$ cat src/rtl/dma_pcie_cfg_mgmt_pkg.sv
// Shared types and constants for the PCIe cfg_mgmt master.
// Holds the FSM encoding and the cfg_mgmt field widths.
package dma_pcie_cfg_mgmt_pkg;

  typedef enum logic [1:0] {
    IDLE = 2'd0,
    WAIT = 2'd1,
    RESP = 2'd2
  } state_e;

  localparam int CFG_MGMT_ADDR_W = 10;
  localparam int FUNC_W          = 8;
  localparam int DATA_W          = 32;
  localparam int BE_W            = 4;

  localparam logic [DATA_W-1:0] RD_TIMEOUT_DATA = 32'hFFFF_FFFF;

endpackage

$ cat src/rtl/dma_pcie_cfg_mgmt_master.sv
// Serialises dword config-space requests onto the PCIe core cfg_mgmt port.
// Holds the strobe until done, with a timeout so a hung core cannot stall the register path.
module dma_pcie_cfg_mgmt_master
  import dma_pcie_cfg_mgmt_pkg::*;
#(
  parameter int TIMEOUT_CYCLES = 1024,
  parameter int ERR_CNT_W      = 16
) (
  input  logic                       user_clk,
  input  logic                       user_reset,
  input  logic                       req_vld,
  output logic                       req_rdy,
  input  logic                       req_wr,
  input  logic [CFG_MGMT_ADDR_W-1:0] req_addr,
  input  logic [FUNC_W-1:0]          req_func,
  input  logic [DATA_W-1:0]          req_wdata,
  input  logic [BE_W-1:0]            req_be,
  output logic                       rsp_vld,
  input  logic                       rsp_rdy,
  output logic [DATA_W-1:0]          rsp_rdata,
  output logic                       rsp_err,
  output logic [CFG_MGMT_ADDR_W-1:0] cfg_mgmt_addr,
  output logic [FUNC_W-1:0]          cfg_mgmt_function_number,
  output logic                       cfg_mgmt_write,
  output logic [DATA_W-1:0]          cfg_mgmt_write_data,
  output logic [BE_W-1:0]            cfg_mgmt_byte_enable,
  output logic                       cfg_mgmt_read,
  input  logic [DATA_W-1:0]          cfg_mgmt_read_data,
  input  logic                       cfg_mgmt_read_write_done,
  output logic                       busy,
  output logic [ERR_CNT_W-1:0]       err_cnt
);

  localparam int TMR_W = (TIMEOUT_CYCLES > 2) ? $clog2(TIMEOUT_CYCLES) : 1;
  localparam logic [TMR_W-1:0] TMR_LAST = TMR_W'(TIMEOUT_CYCLES - 1);

  state_e                       state_q, state_d;
  logic [TMR_W-1:0]             timer_q, timer_d;
  logic [CFG_MGMT_ADDR_W-1:0]   addr_d;
  logic [FUNC_W-1:0]            func_d;
  logic [DATA_W-1:0]            wdata_d;
  logic [BE_W-1:0]              be_d;
  logic                         wr_d, rd_d;
  logic                         rsp_vld_d, rsp_err_d;
  logic [DATA_W-1:0]            rsp_rdata_d;
  logic [ERR_CNT_W-1:0]         err_cnt_d;

  always_comb begin
    // NOTE: every signal driven here gets a default first, so no path leaves it unassigned and no latch is inferred.
    state_d     = state_q;
    timer_d     = timer_q;
    addr_d      = cfg_mgmt_addr;
    func_d      = cfg_mgmt_function_number;
    wdata_d     = cfg_mgmt_write_data;
    be_d        = cfg_mgmt_byte_enable;
    wr_d        = cfg_mgmt_write;
    rd_d        = cfg_mgmt_read;
    rsp_vld_d   = rsp_vld;
    rsp_rdata_d = rsp_rdata;
    rsp_err_d   = rsp_err;
    err_cnt_d   = err_cnt;

    unique case (state_q)
      IDLE: begin
        if (req_vld) begin
          addr_d  = req_addr;
          func_d  = req_func;
          wdata_d = req_wdata;
          // Reads carry no byte enables on cfg_mgmt.
          be_d    = req_wr ? req_be : '0;
          wr_d    = req_wr;
          rd_d    = !req_wr;
          timer_d = '0;
          state_d = WAIT;
        end
      end
      WAIT: begin
        timer_d = timer_q + 1'b1;
        // done is checked first so a completion landing on the last timer cycle is not an error.
        if (cfg_mgmt_read_write_done) begin
          wr_d        = 1'b0;
          rd_d        = 1'b0;
          rsp_vld_d   = 1'b1;
          rsp_rdata_d = cfg_mgmt_read ? cfg_mgmt_read_data : '0;
          rsp_err_d   = 1'b0;
          state_d     = RESP;
        end else if (timer_q == TMR_LAST) begin
          wr_d        = 1'b0;
          rd_d        = 1'b0;
          rsp_vld_d   = 1'b1;
          rsp_rdata_d = RD_TIMEOUT_DATA;
          rsp_err_d   = 1'b1;
          if (err_cnt != '1) err_cnt_d = err_cnt + 1'b1;
          state_d     = RESP;
        end
      end
      RESP: begin
        if (rsp_rdy) begin
          rsp_vld_d = 1'b0;
          state_d   = IDLE;
        end
      end
      default: state_d = IDLE;
    endcase
  end

  always_ff @(posedge user_clk) begin
    if (user_reset) begin
      state_q                  <= IDLE;
      timer_q                  <= '0;
      req_rdy                  <= 1'b1;
      busy                     <= 1'b0;
      cfg_mgmt_addr            <= '0;
      cfg_mgmt_function_number <= '0;
      cfg_mgmt_write_data      <= '0;
      cfg_mgmt_byte_enable     <= '0;
      cfg_mgmt_write           <= 1'b0;
      cfg_mgmt_read            <= 1'b0;
      rsp_vld                  <= 1'b0;
      rsp_rdata                <= '0;
      rsp_err                  <= 1'b0;
      err_cnt                  <= '0;
    end else begin
      // NOTE: non-blocking assignments so every flop updates from the same pre-edge values.
      state_q                  <= state_d;
      timer_q                  <= timer_d;
      req_rdy                  <= (state_d == IDLE);
      busy                     <= (state_d != IDLE);
      cfg_mgmt_addr            <= addr_d;
      cfg_mgmt_function_number <= func_d;
      cfg_mgmt_write_data      <= wdata_d;
      cfg_mgmt_byte_enable     <= be_d;
      cfg_mgmt_write           <= wr_d;
      cfg_mgmt_read            <= rd_d;
      rsp_vld                  <= rsp_vld_d;
      rsp_rdata                <= rsp_rdata_d;
      rsp_err                  <= rsp_err_d;
      err_cnt                  <= err_cnt_d;
    end
  end

endmodule

$ cat config.mk
export PLATFORM = asap7
export DESIGN_NAME = dma_pcie_cfg_mgmt_master
export DESIGN_NICKNAME = d
export VERILOG_FILES = /design/src/rtl/dma_pcie_cfg_mgmt_pkg.sv /design/src/rtl/dma_pcie_cfg_mgmt_master.sv
export SDC_FILE = /design/constraint.sdc
export NUM_CORES = 1
export LEC_CHECK = 0
export ABC_AREA = 1
export CORE_UTILIZATION = 35
export CORNER = TC
export CTS_CLUSTER_DIAMETER = 10
export DETAILED_ROUTE_END_ITERATION = 7
export DONT_BUFFER_PORTS = 1
export GPL_ROUTABILITY_DRIVEN = 0
export SLEW_MARGIN = 0
export SYNTH_ARGS = -nofsm -noshare
export SYNTH_HDL_FRONTEND = slang
export SYNTH_SLANG_ARGS = --single-unit
$ cat constraint.sdc
# times in ps, capacitances in fF
create_clock -name user_clk -period 340 [get_ports user_clk]
set_input_delay 51 -clock user_clk [delete_from_list [all_inputs] [get_ports user_clk]]
set_output_delay 51 -clock user_clk [all_outputs]
set_load 2 [all_outputs]
==> impl_metrics.json, run 1 <==
{
  "synth_area_leaders": "DFFHQNx1 44%, OA21x2 14%, INVx1 6.7%",
  "rsz0062_at_grt": "no",
  "area_delta_synth_final_pct": 23.4,
  "ios": 200,
  "crit_path_start_kind": "register",
  "final_max_slew_viol_count": 0,
  "viasPerCell": 6.37,
  "syn_inst": 638,
  "postRouteAntennaNets": 0,
  "fp-row-count": 55,
  "io_buffer_count": 0,
  "cts_buffers": 17,
  "grt_pass1_vias": 5625,
  "synth.largest_area_cell": "DFFHQNx1",
  "period_needed_ps": 306,
  "final_nets": 873,
  "tritoncts": "done",
  "crit_path_max_incr_delay_ps": 70,
  "wl_per_cell_um": 1.99,
  "ctsRootBufferMaster": "BUFx4",
  "fin_tns_setup_ps": 0,
  "wl_m2_um": 640,
  "dp_hpwl_um": 1210,
  "fin_cells": 904,
  "cts_sinks": 120,
  "cts_setup_buffers": 0,
  "internal_power_mw": 0.934,
  "ir_drop_mv": 4.04,
  "wl_m4_um": 272,
  "power.switching_mw": 0.282,
  "dominantRegCellSynth": "DFFHQNx1",
  "track_usage_pct": 7.42,
  "slowest_stage": "DFFHQNx1",
  "vias": 5754,
  "hold_path_class": "in2reg",
  "end_kind": "register",
  "diodes": 0,
  "crit_buf_inv": 2,
  "hold_viol_final": 0,
  "worstPathArrival_ps": 375,
  "relSlewSlack_pct": 65.9,
  "drive_gt1_share_pct": 43.5,
  "syn-cell-area_um2": 79.7,
  "avgSynthCellArea_um2": 0.125,
  "dieArea_um2": 292,
  "synth_common_cells": "122 x INVx1, 120 x DFFHQNx1, 106 x OA21x2, 55 x NAND2x1, 53 x AO21x1",
  "worstPathCellList": "AND3x1, BUFx3, OA21x2, OA21x2, BUFx2",
  "critPathMaxFanout": 37,
  "synth-seq-area-share_pct": 43.9,
  "cts_buffer_depth": 2,
  "place_inst": 722,
  "skew_ps": 6.80,
  "async_flop_share_pct": 0,
  "post-route-util_pct": 44.1,
  "die-height_um": 17.1,
  "path_clk_slew_ps": 15,
  "yosysMostFrequentCell": "INVx1",
  "p_leak_nw": 89.2,
  "synth_nets": 730,
  "grt_pass1_wl_um": 2760,
  "seq_power_share_pct": 38.4,
  "m3WireLength_um": 806,
  "setup_violations": 0,
  "yosysUniqueCellTypes": 31,
  "synth_top_area_share_pct": 43.9,
  "status": "finished clean",
  "dr.pass1.iters": 4,
  "clk_latency_ps": 84,
  "tightest_slew_ps": 109,
  "design_area_um2": 98.3,
  "fin_crit_sh_pct": 90.0,
  "core_region_area_um2": 223,
  "cap_viol_max_count": 0,
  "htreeDepth": 4,
  "cp_common_cell": "OA21x2",
  "initial_core_util_pct": 35.7,
  "max_freq_ghz": 3.27,
  "cp_top_family": "buffers and inverters",
  "critPathRequiredTime_ps": 408,
  "grt_max_degree": 43,
  "combPwrFrac_pct": 14.0,
  "drc": 0,
  "pwr-share-clk_pct": 47.6,
  "drt-initial-drc-count": 71,
  "detail_route.wirelength_um": 1800,
  "placed_cell_area_um2": 80.7,
  "ys_seq_elements": 120,
  "switching_share_pct": 23.2,
  "cellPowerDensity_mw_per_mm2": 12400,
  "overflow": 0,
  "die_w_um": 17.1,
  "critPathKind": "reg2reg",
  "synth-warning-count": 1
}
## final timing paths
path	start	to	slack (ps)	cells after the start
min	cfg_mgmt_read_data[11]	rsp_rdata[11]$_SDFFE_PP0P_	5	3
min reg2reg	timer_q[7]$_SDFFE_PP0P_	timer_q[7]$_SDFFE_PP0P_	62	1
max reg2reg	state_q[1]$_SDFF_PP0_	cfg_mgmt_function_number[4]$_SDFFE_PP0P_	34	5
max	state_q[1]$_SDFF_PP0_	cfg_mgmt_function_number[4]$_SDFFE_PP0P_	34	5
## power groups by stage
| stage | combinational [mW] | clock, mW | sequential [mW] |
|---|---|---|---|
| CTS | 0.167 | 0.587 | 0.467 |
| detailed placement | 0.132 | 0 | 0.479 |
| global route | 0.178 | 0.601 | 0.468 |
| global placement | 0.130 | 0 | 0.479 |
| finish | 0.170 | 0.579 | 0.467 |
| floorplan | 0.125 | 0 | 0.478 |
## routing by layer
layer / up-vias / global-route usage [%] / part of all wire (%)
M7: - / 0 / 0
M6: 0 / 0 / 0
M5: 0 / 2.23 / 4.3
M4: 82 / 5.03 / 15
M3: 415 / 14.2 / 45
M2: 2948 / 15.1 / 36
M1: 2309 / - / -
## flip-flops by register name (all words and copies together) (netlist names)
register	flops
busy	1
cfg_mgmt_addr	10
cfg_mgmt_byte_enable	4
cfg_mgmt_function_number	8
cfg_mgmt_read	1
cfg_mgmt_write	1
cfg_mgmt_write_data	32
err_cnt	16
req_rdy	1
rsp_err	1
rsp_rdata	32
rsp_vld	1
state_q	2
timer_q	10
## final cells by class
cell class | instances | area [µm²]
fill | 1004 | 125
inverter | 132 | 5.99
sequential | 120 | 35.0
clock inverter | 4 | 0.321
tap | 110 | 3.21
multi-input combinational | 349 | 35.3
timing repair buffer | 161 | 12.1
clock buffer | 28 | 6.34
## cell families after synthesis
logic type,Yosys count,synth area share (%)
AOI/OAI and AO/OA,198,25.2
buffers and inverters,169,11.8
and+or+nand+nor,146,18.1
DFF,120,43.9
xor gates and xnor gates,5,1.01
## cells in the final DEF, fill, tap and decap left out, types with 2 or more instances in the layout
cell	netlist	final
BUFx4f	0	5
BUFx3	1	7
DFFHQNx1	120	120
AND2x2	10	10
INVx2	8	10
BUFx6f	2	4
INVx3	1	4
BUFx2	31	150
AND3x1	42	42
NOR3x2	2	2
AOI21x1	19	19
OA211x2	8	8
INVx1	122	120
NAND2x2	2	2
NAND3x1	4	4
BUFx24	0	5
AO21x1	53	52
BUFx10	0	17
XOR2x2	5	5
OR3x1	2	2
NAND2x1	55	55
NOR3x1	3	3
OA21x2	106	106
NOR2x2	4	4
OAI21x1	10	10
NOR2x1	18	18
## through the flow
stage          power, mW  setup slack [ps]  hold slack (ps)
6_report            1.22              33.8             4.80
5_1_grt             1.25              26.1           -0.158
4_1_cts             1.22              41.3            0.328
3_5_place_dp       0.611              49.6             47.7
3_3_place_gp       0.609              53.7             47.4
2_1_floorplan      0.603              80.3             59.0
## what timing repair did
item	4_1_cts	5_1_grt
resized for setup	0	0
hold buffers	136	14
endpoints found under the setup margin	0	0
endpoints found under the hold margin	99	14
## worst reg2reg max path, stage delays in order (launching register included)
cell,delay (ps)
DFFHQNx1,70
AND3x1,68
BUFx3,67
OA21x2,48
OA21x2,22
BUFx2,18
(Power assumes the default switching activity.)
==> run 2, diff against run 1 <==
RECOVER_POWER = 50   (was default)
==> run 2 against run 1 <==
  * First-iteration DRC count grew 17%
  * Combinational power hardly changed
  * Sequential share of layout area grew 0.074 points
  * Via count fell by 0.19%
  * Die area unchanged
  * Register-to-register slack hardly changed
  * Non-clock buffer count stayed put
  * Count of clock-buffer cells in the layout stayed put
  * Clock power about the same
  * Critical path type unchanged
==> impl_metrics.json, run 2 (same netlist as run 1, synthesis figures left out) <==
{
  "ir_drop_mv": 4.04,
  "dieArea_um2": 292,
  "fin_cells": 904,
  "switching_share_pct": 23.2,
  "hold_depth": 3,
  "worstHoldEndpoint": "rsp_rdata[11]$_SDFFE_PP0P_",
  "cts_buffer_depth": 2,
  "final_nets": 873,
  "hold_start": "cfg_mgmt_read_data[11]",
  "worstPathArrival_ps": 375,
  "cap_viol_max_count": 0,
  "period_needed_ps": 308,
  "p_leak_nw": 88.9,
  "design_area_um2": 98.1,
  "fin_tns_setup_ps": 0,
  "viasPerCell": 6.35,
  "power.switching_mw": 0.282,
  "cts_sinks": 120,
  "critPathRequiredTime_ps": 407,
  "clk_latency_ps": 84,
  "worstRegToRegCells": 8,
  "overflow": 0,
  "grt_pass1_wl_um": 2760,
  "tightest_slew_ps": 108,
  "ios": 200,
  "die_w_um": 17.1,
  "area_delta_synth_final_pct": 23.1,
  "postRouteAntennaNets": 0,
  "detail_route.wirelength_um": 1800,
  "pwr-share-clk_pct": 47.6,
  "core_region_area_um2": 223,
  "tritoncts": "done",
  "drt-initial-drc-count": 83,
  "wl_m2_um": 641,
  "rrSetupSlack_ps": 32,
  "cp_top_family": "simple AND/OR/NAND/NOR gates",
  "slowest_stage": "DFFHQNx1",
  "regArea_um2": 35.0,
  "place_inst": 722,
  "nFillCells": 1006,
  "cp_common_cell": "NOR2x1",
  "crit_path_max_incr_delay_ps": 60,
  "rsz0062_at_grt": "no",
  "fin_ws_ps": 32.5,
  "initial_core_util_pct": 35.7,
  "top_regs": "cfg_mgmt_write_data x32, rsp_rdata x32, err_cnt x16",
  "end_kind": "register",
  "critPathMaxFanout": 12,
  "mostFrequentLayoutCells": "150 x BUFx2, 126 x INVx1, 120 x DFFHQNx1",
  "drc": 0,
  "final_max_slew_viol_count": 0,
  "worstPathCellList": "NOR2x1, NAND2x2, NOR2x1, NAND3x1, AOI21x1, BUFx3, AO21x1, NOR2x1",
  "internal_power_mw": 0.934,
  "track_usage_pct": 7.42,
  "vias": 5743,
  "grt_max_degree": 43,
  "wl_per_cell_um": 1.99,
  "path_clk_slew_ps": 15,
  "io_buffer_count": 0,
  "relSlewSlack_pct": 66.2,
  "setup_violations": 0,
  "status": "finished clean",
  "worst_r2r_endpoint": "err_cnt[2]$_SDFFE_PP0P_",
  "critPathKind": "reg2reg",
  "fp-row-count": 55,
  "ctsRootBufferMaster": "BUFx4",
  "skew_ps": 6.78,
  "max_freq_ghz": 3.25,
  "die-height_um": 17.1,
  "m3WireLength_um": 805,
  "crit_buf_inv": 1,
  "multi_input_area_um2": 35.2,
  "dr.pass1.iters": 4,
  "wl_m4_um": 273,
  "r2r-start": "timer_q[0]$_SDFFE_PP0P_",
  "cts_setup_buffers": 0,
  "fin_crit_sh_pct": 90.5,
  "layout.cells.most_common": "BUFx2",
  "pre_cts_slack_ps": 49.6,
  "placed_cell_area_um2": 80.7,
  "crit_path_start_kind": "register",
  "cts_buffers": 17,
  "seq_power_share_pct": 38.4,
  "finalPower_mw": 1.22,
  "hold_path_class": "in2reg",
  "diodes": 0,
  "grt_pass1_vias": 5625,
  "hold_viol_final": 0,
  "drive_gt1_share_pct": 42.4,
  "combPwrFrac_pct": 14.0,
  "htreeDepth": 4,
  "highest_layer": "M5",
  "cellPowerDensity_mw_per_mm2": 12400,
  "dp_hpwl_um": 1210
}
[run 2: cell count changes in the layout (fill, tap and decap cells not counted)]
cell,delta
INVx2,-6
NOR2x2,-2
INVx1,+6
NOR2x1,+2
[run 2: cell type report]
| type | instances | share of cell area [%] |
|---|---|---|
| Clock buffer | 28 | 6.47 |
| Clock inverter | 4 | 0.327 |
| Inverter | 132 | 6.02 |
| Multi-Input combinational cell | 349 | 35.9 |
| Sequential cell | 120 | 35.7 |
| Tap cell | 110 | 3.27 |
| Timing Repair Buffer | 161 | 12.4 |
[run 2: worst max-delay path by stage]
stage	depth (start not counted)	start	endpoint	slack, ps
5_1_grt	8	timer_q[0]$_SDFFE_PP0P_	err_cnt[5]$_SDFFE_PP0P_	19
6_report	8	timer_q[0]$_SDFFE_PP0P_	err_cnt[2]$_SDFFE_PP0P_	32
3_5_place_dp	8	timer_q[0]$_SDFFE_PP0P_	err_cnt[5]$_SDFFE_PP0P_	50
4_1_cts	5	state_q[1]$_SDFF_PP0_	cfg_mgmt_write_data[11]$_SDFFE_PP0P_	41
2_1_floorplan	8	state_q[1]$_SDFF_PP0_	rsp_rdata[20]$_SDFFE_PP0P_	80
3_3_place_gp	8	timer_q[0]$_SDFFE_PP0P_	err_cnt[5]$_SDFFE_PP0P_	54
[run 2: power by group through the flow]
stage                     registers, mW  logic (mW)  clock network [mW]
after floorplan                   0.478       0.125                   0
after global placement            0.479       0.130                   0
after detailed placement          0.479       0.132                   0
after CTS                         0.467       0.167               0.587
after global routing              0.468       0.178               0.601
final                             0.467       0.170               0.579
[run 2: what timing repair did]
item	4_1_cts	5_1_grt
hold buffers	136	14
endpoints found under the setup margin	0	0
endpoints found under the hold margin	99	14
resized for setup	0	0
[run 2: worst min-delay path: stages]
cell,delay [ps]
BUFx2,15
AO21x1,19
AND3x1,16
[run 2: routing by layer]
metal	GRT usage, %	up-vias
M7	0	-
M6	0	0
M5	2.23	0
M4	5.03	82
M3	14.2	414
M2	15.1	2938
M1	-	2309
[run 2: per-stage QoR]
step / hold WS, ps / utilization, %
6_report: 4.79 / 44.0
5_1_grt: -0.158 / 44.0
4_1_cts: 0.328 / 43.6
3_5_place_dp: 47.7 / 36.2
3_3_place_gp: 47.4 / 36.2
2_1_floorplan: 59.0 / -
==> run 3, diff against run 2 <==
CORE_MARGIN = 1.2   (was default)
CORE_UTILIZATION = 40   (was 35)
==> run 3 against run 2 <==
  * Largest power group unchanged
  * Largest cell class unchanged
  * Die area shrank 6.6%
  * Final area shrank 1.1%
  * Critical endpoint is now err_cnt[9]$_SDFFE_PP0P_
  * Wire length shrank 2.0%
  * Power shrank 4.9%
  * Non-clock buffer count shrank 4
  * Clock power shrank 10%
==> impl_metrics.json, run 3 (same netlist as run 1, synthesis figures left out) <==
{
  "status": "finished clean",
  "crit_buf_inv": 1,
  "die-height_um": 16.5,
  "overflow": 0,
  "diodes": 0,
  "ctsRootBufferMaster": "BUFx4",
  "mostFrequentLayoutCells": "146 x BUFx2, 126 x INVx1, 120 x DFFHQNx1",
  "nFillCells": 912,
  "cap_viol_max_count": 0,
  "viasPerCell": 6.44,
  "track_usage_pct": 7.84,
  "critPathMaxFanout": 6,
  "crit_path_start_kind": "register",
  "cts_buffer_depth": 2,
  "drc": 0,
  "grt_pass1_wl_um": 2730,
  "dp_hpwl_um": 1240,
  "placed_cell_area_um2": 80.7,
  "die_w_um": 16.5,
  "final_nets": 869,
  "period_needed_ps": 314,
  "critPathRequiredTime_ps": 407,
  "layout.cells.most_common": "BUFx2",
  "tritoncts": "done",
  "drt-initial-drc-count": 70,
  "postRouteAntennaNets": 0,
  "fin_tns_setup_ps": 0,
  "htreeDepth": 4,
  "ios": 200,
  "critPathKind": "reg2reg",
  "slowest_stage": "DFFHQNx1",
  "relSlewSlack_pct": 50.8,
  "cts_buffers": 17,
  "worstPathCellList": "NOR2x1, NAND2x1, NOR2x2, NAND3x1, AOI21x1, BUFx3, AO21x1, NOR2x1",
  "setup_violations": 0,
  "io_buffer_count": 0,
  "wl_per_cell_um": 1.97,
  "rsz0062_at_grt": "no",
  "regArea_um2": 35.0,
  "cellPowerDensity_mw_per_mm2": 11900,
  "ir_drop_mv": 4.13,
  "top_regs": "cfg_mgmt_write_data x32, rsp_rdata x32, err_cnt x16",
  "cp_common_cell": "NOR2x1",
  "ctsHoldBuffers": 136,
  "hold_path_class": "in2reg",
  "grt_pass1_vias": 5581,
  "grt_max_degree": 55,
  "dr.pass1.iters": 3,
  "skew_ps": 5.08,
  "path_clk_slew_ps": 14,
  "fp-row-count": 51,
  "multi_input_area_um2": 35.2,
  "design_area_um2": 97.0,
  "initial_core_util_pct": 41.2,
  "cts_sinks": 120,
  "drive_gt1_share_pct": 42.2,
  "crit_path_max_incr_delay_ps": 60,
  "cts_resized": 0,
  "cts_setup_buffers": 0,
  "fin_crit_sh_pct": 92.3,
  "detail_route.wirelength_um": 1760,
  "vias": 5743,
  "end_kind": "register",
  "holdWs_ps": 3.73,
  "clk_latency_ps": 83,
  "tightest_slew_ps": 158,
  "core_region_area_um2": 193,
  "area_delta_synth_final_pct": 21.7,
  "fin_cells": 892,
  "final_max_slew_viol_count": 0,
  "max_freq_ghz": 3.19,
  "place_inst": 715,
  "p_leak_nw": 87.7,
  "cp_top_family": "simple AND/OR/NAND/NOR gates",
  "dieArea_um2": 273,
  "finalPower_mw": 1.16,
  "hold_viol_final": 0,
  "worstPathArrival_ps": 381
}
-- run 3: metrics by stage --
step | utilization [%] | setup WS, ps
3_5_place_dp | 41.7 | 36.7
3_3_place_gp | 41.7 | 43.2
2_1_floorplan | - | 80.3
5_1_grt | 50.2 | 13.8
4_1_cts | 49.9 | 38.2
6_report | 50.2 | 26.0
-- run 3: final timing paths --
path,from,end,slack [ps],cells past startpoint
worst min-delay path,rsp_rdy,rsp_vld$_SDFFE_PP0P_,4,3
worst min register to register,timer_q[7]$_SDFFE_PP0P_,timer_q[7]$_SDFFE_PP0P_,62,1
worst max-delay path,timer_q[0]$_SDFFE_PP0P_,err_cnt[9]$_SDFFE_PP0P_,26,8
worst max register to register,timer_q[0]$_SDFFE_PP0P_,err_cnt[9]$_SDFFE_PP0P_,26,8
-- run 3: report_power, final --
group | internal, mW | switching, mW | total, mW
Sequential | 0.456 | 0.0110 | 0.467
Clock | 0.338 | 0.183 | 0.520
Combinational | 0.0827 | 0.0864 | 0.169
Total | 0.876 | 0.280 | 1.16
-- run 3: metal layers --
metal | vias up | routed length (µm) | GRT usage [%]
M4 | 107 | 239 | 4.25
M2 | 2951 | 624 | 15.9
M5 | 0 | 100 | 3.32
M6 | 0 | 0 | 0
M1 | 2302 | - | -
M3 | 383 | 796 | 15.0
M7 | - | 0 | 0
-- run 3: worst min-delay path, delay by kind of cell --
family                 cells  cell delay, ps
buffers and inverters      1              16
AO/OA/AOI/OAI              2              30
-- run 3: cell type report --
cell class	count	area share, %
repair buffers	157	12.3
multi-input cells	349	36.3
inverters	132	6.09
clock buffers	26	5.59
flip-flops and latches	120	36.1
clock inverters	6	0.526
well taps	102	3.07
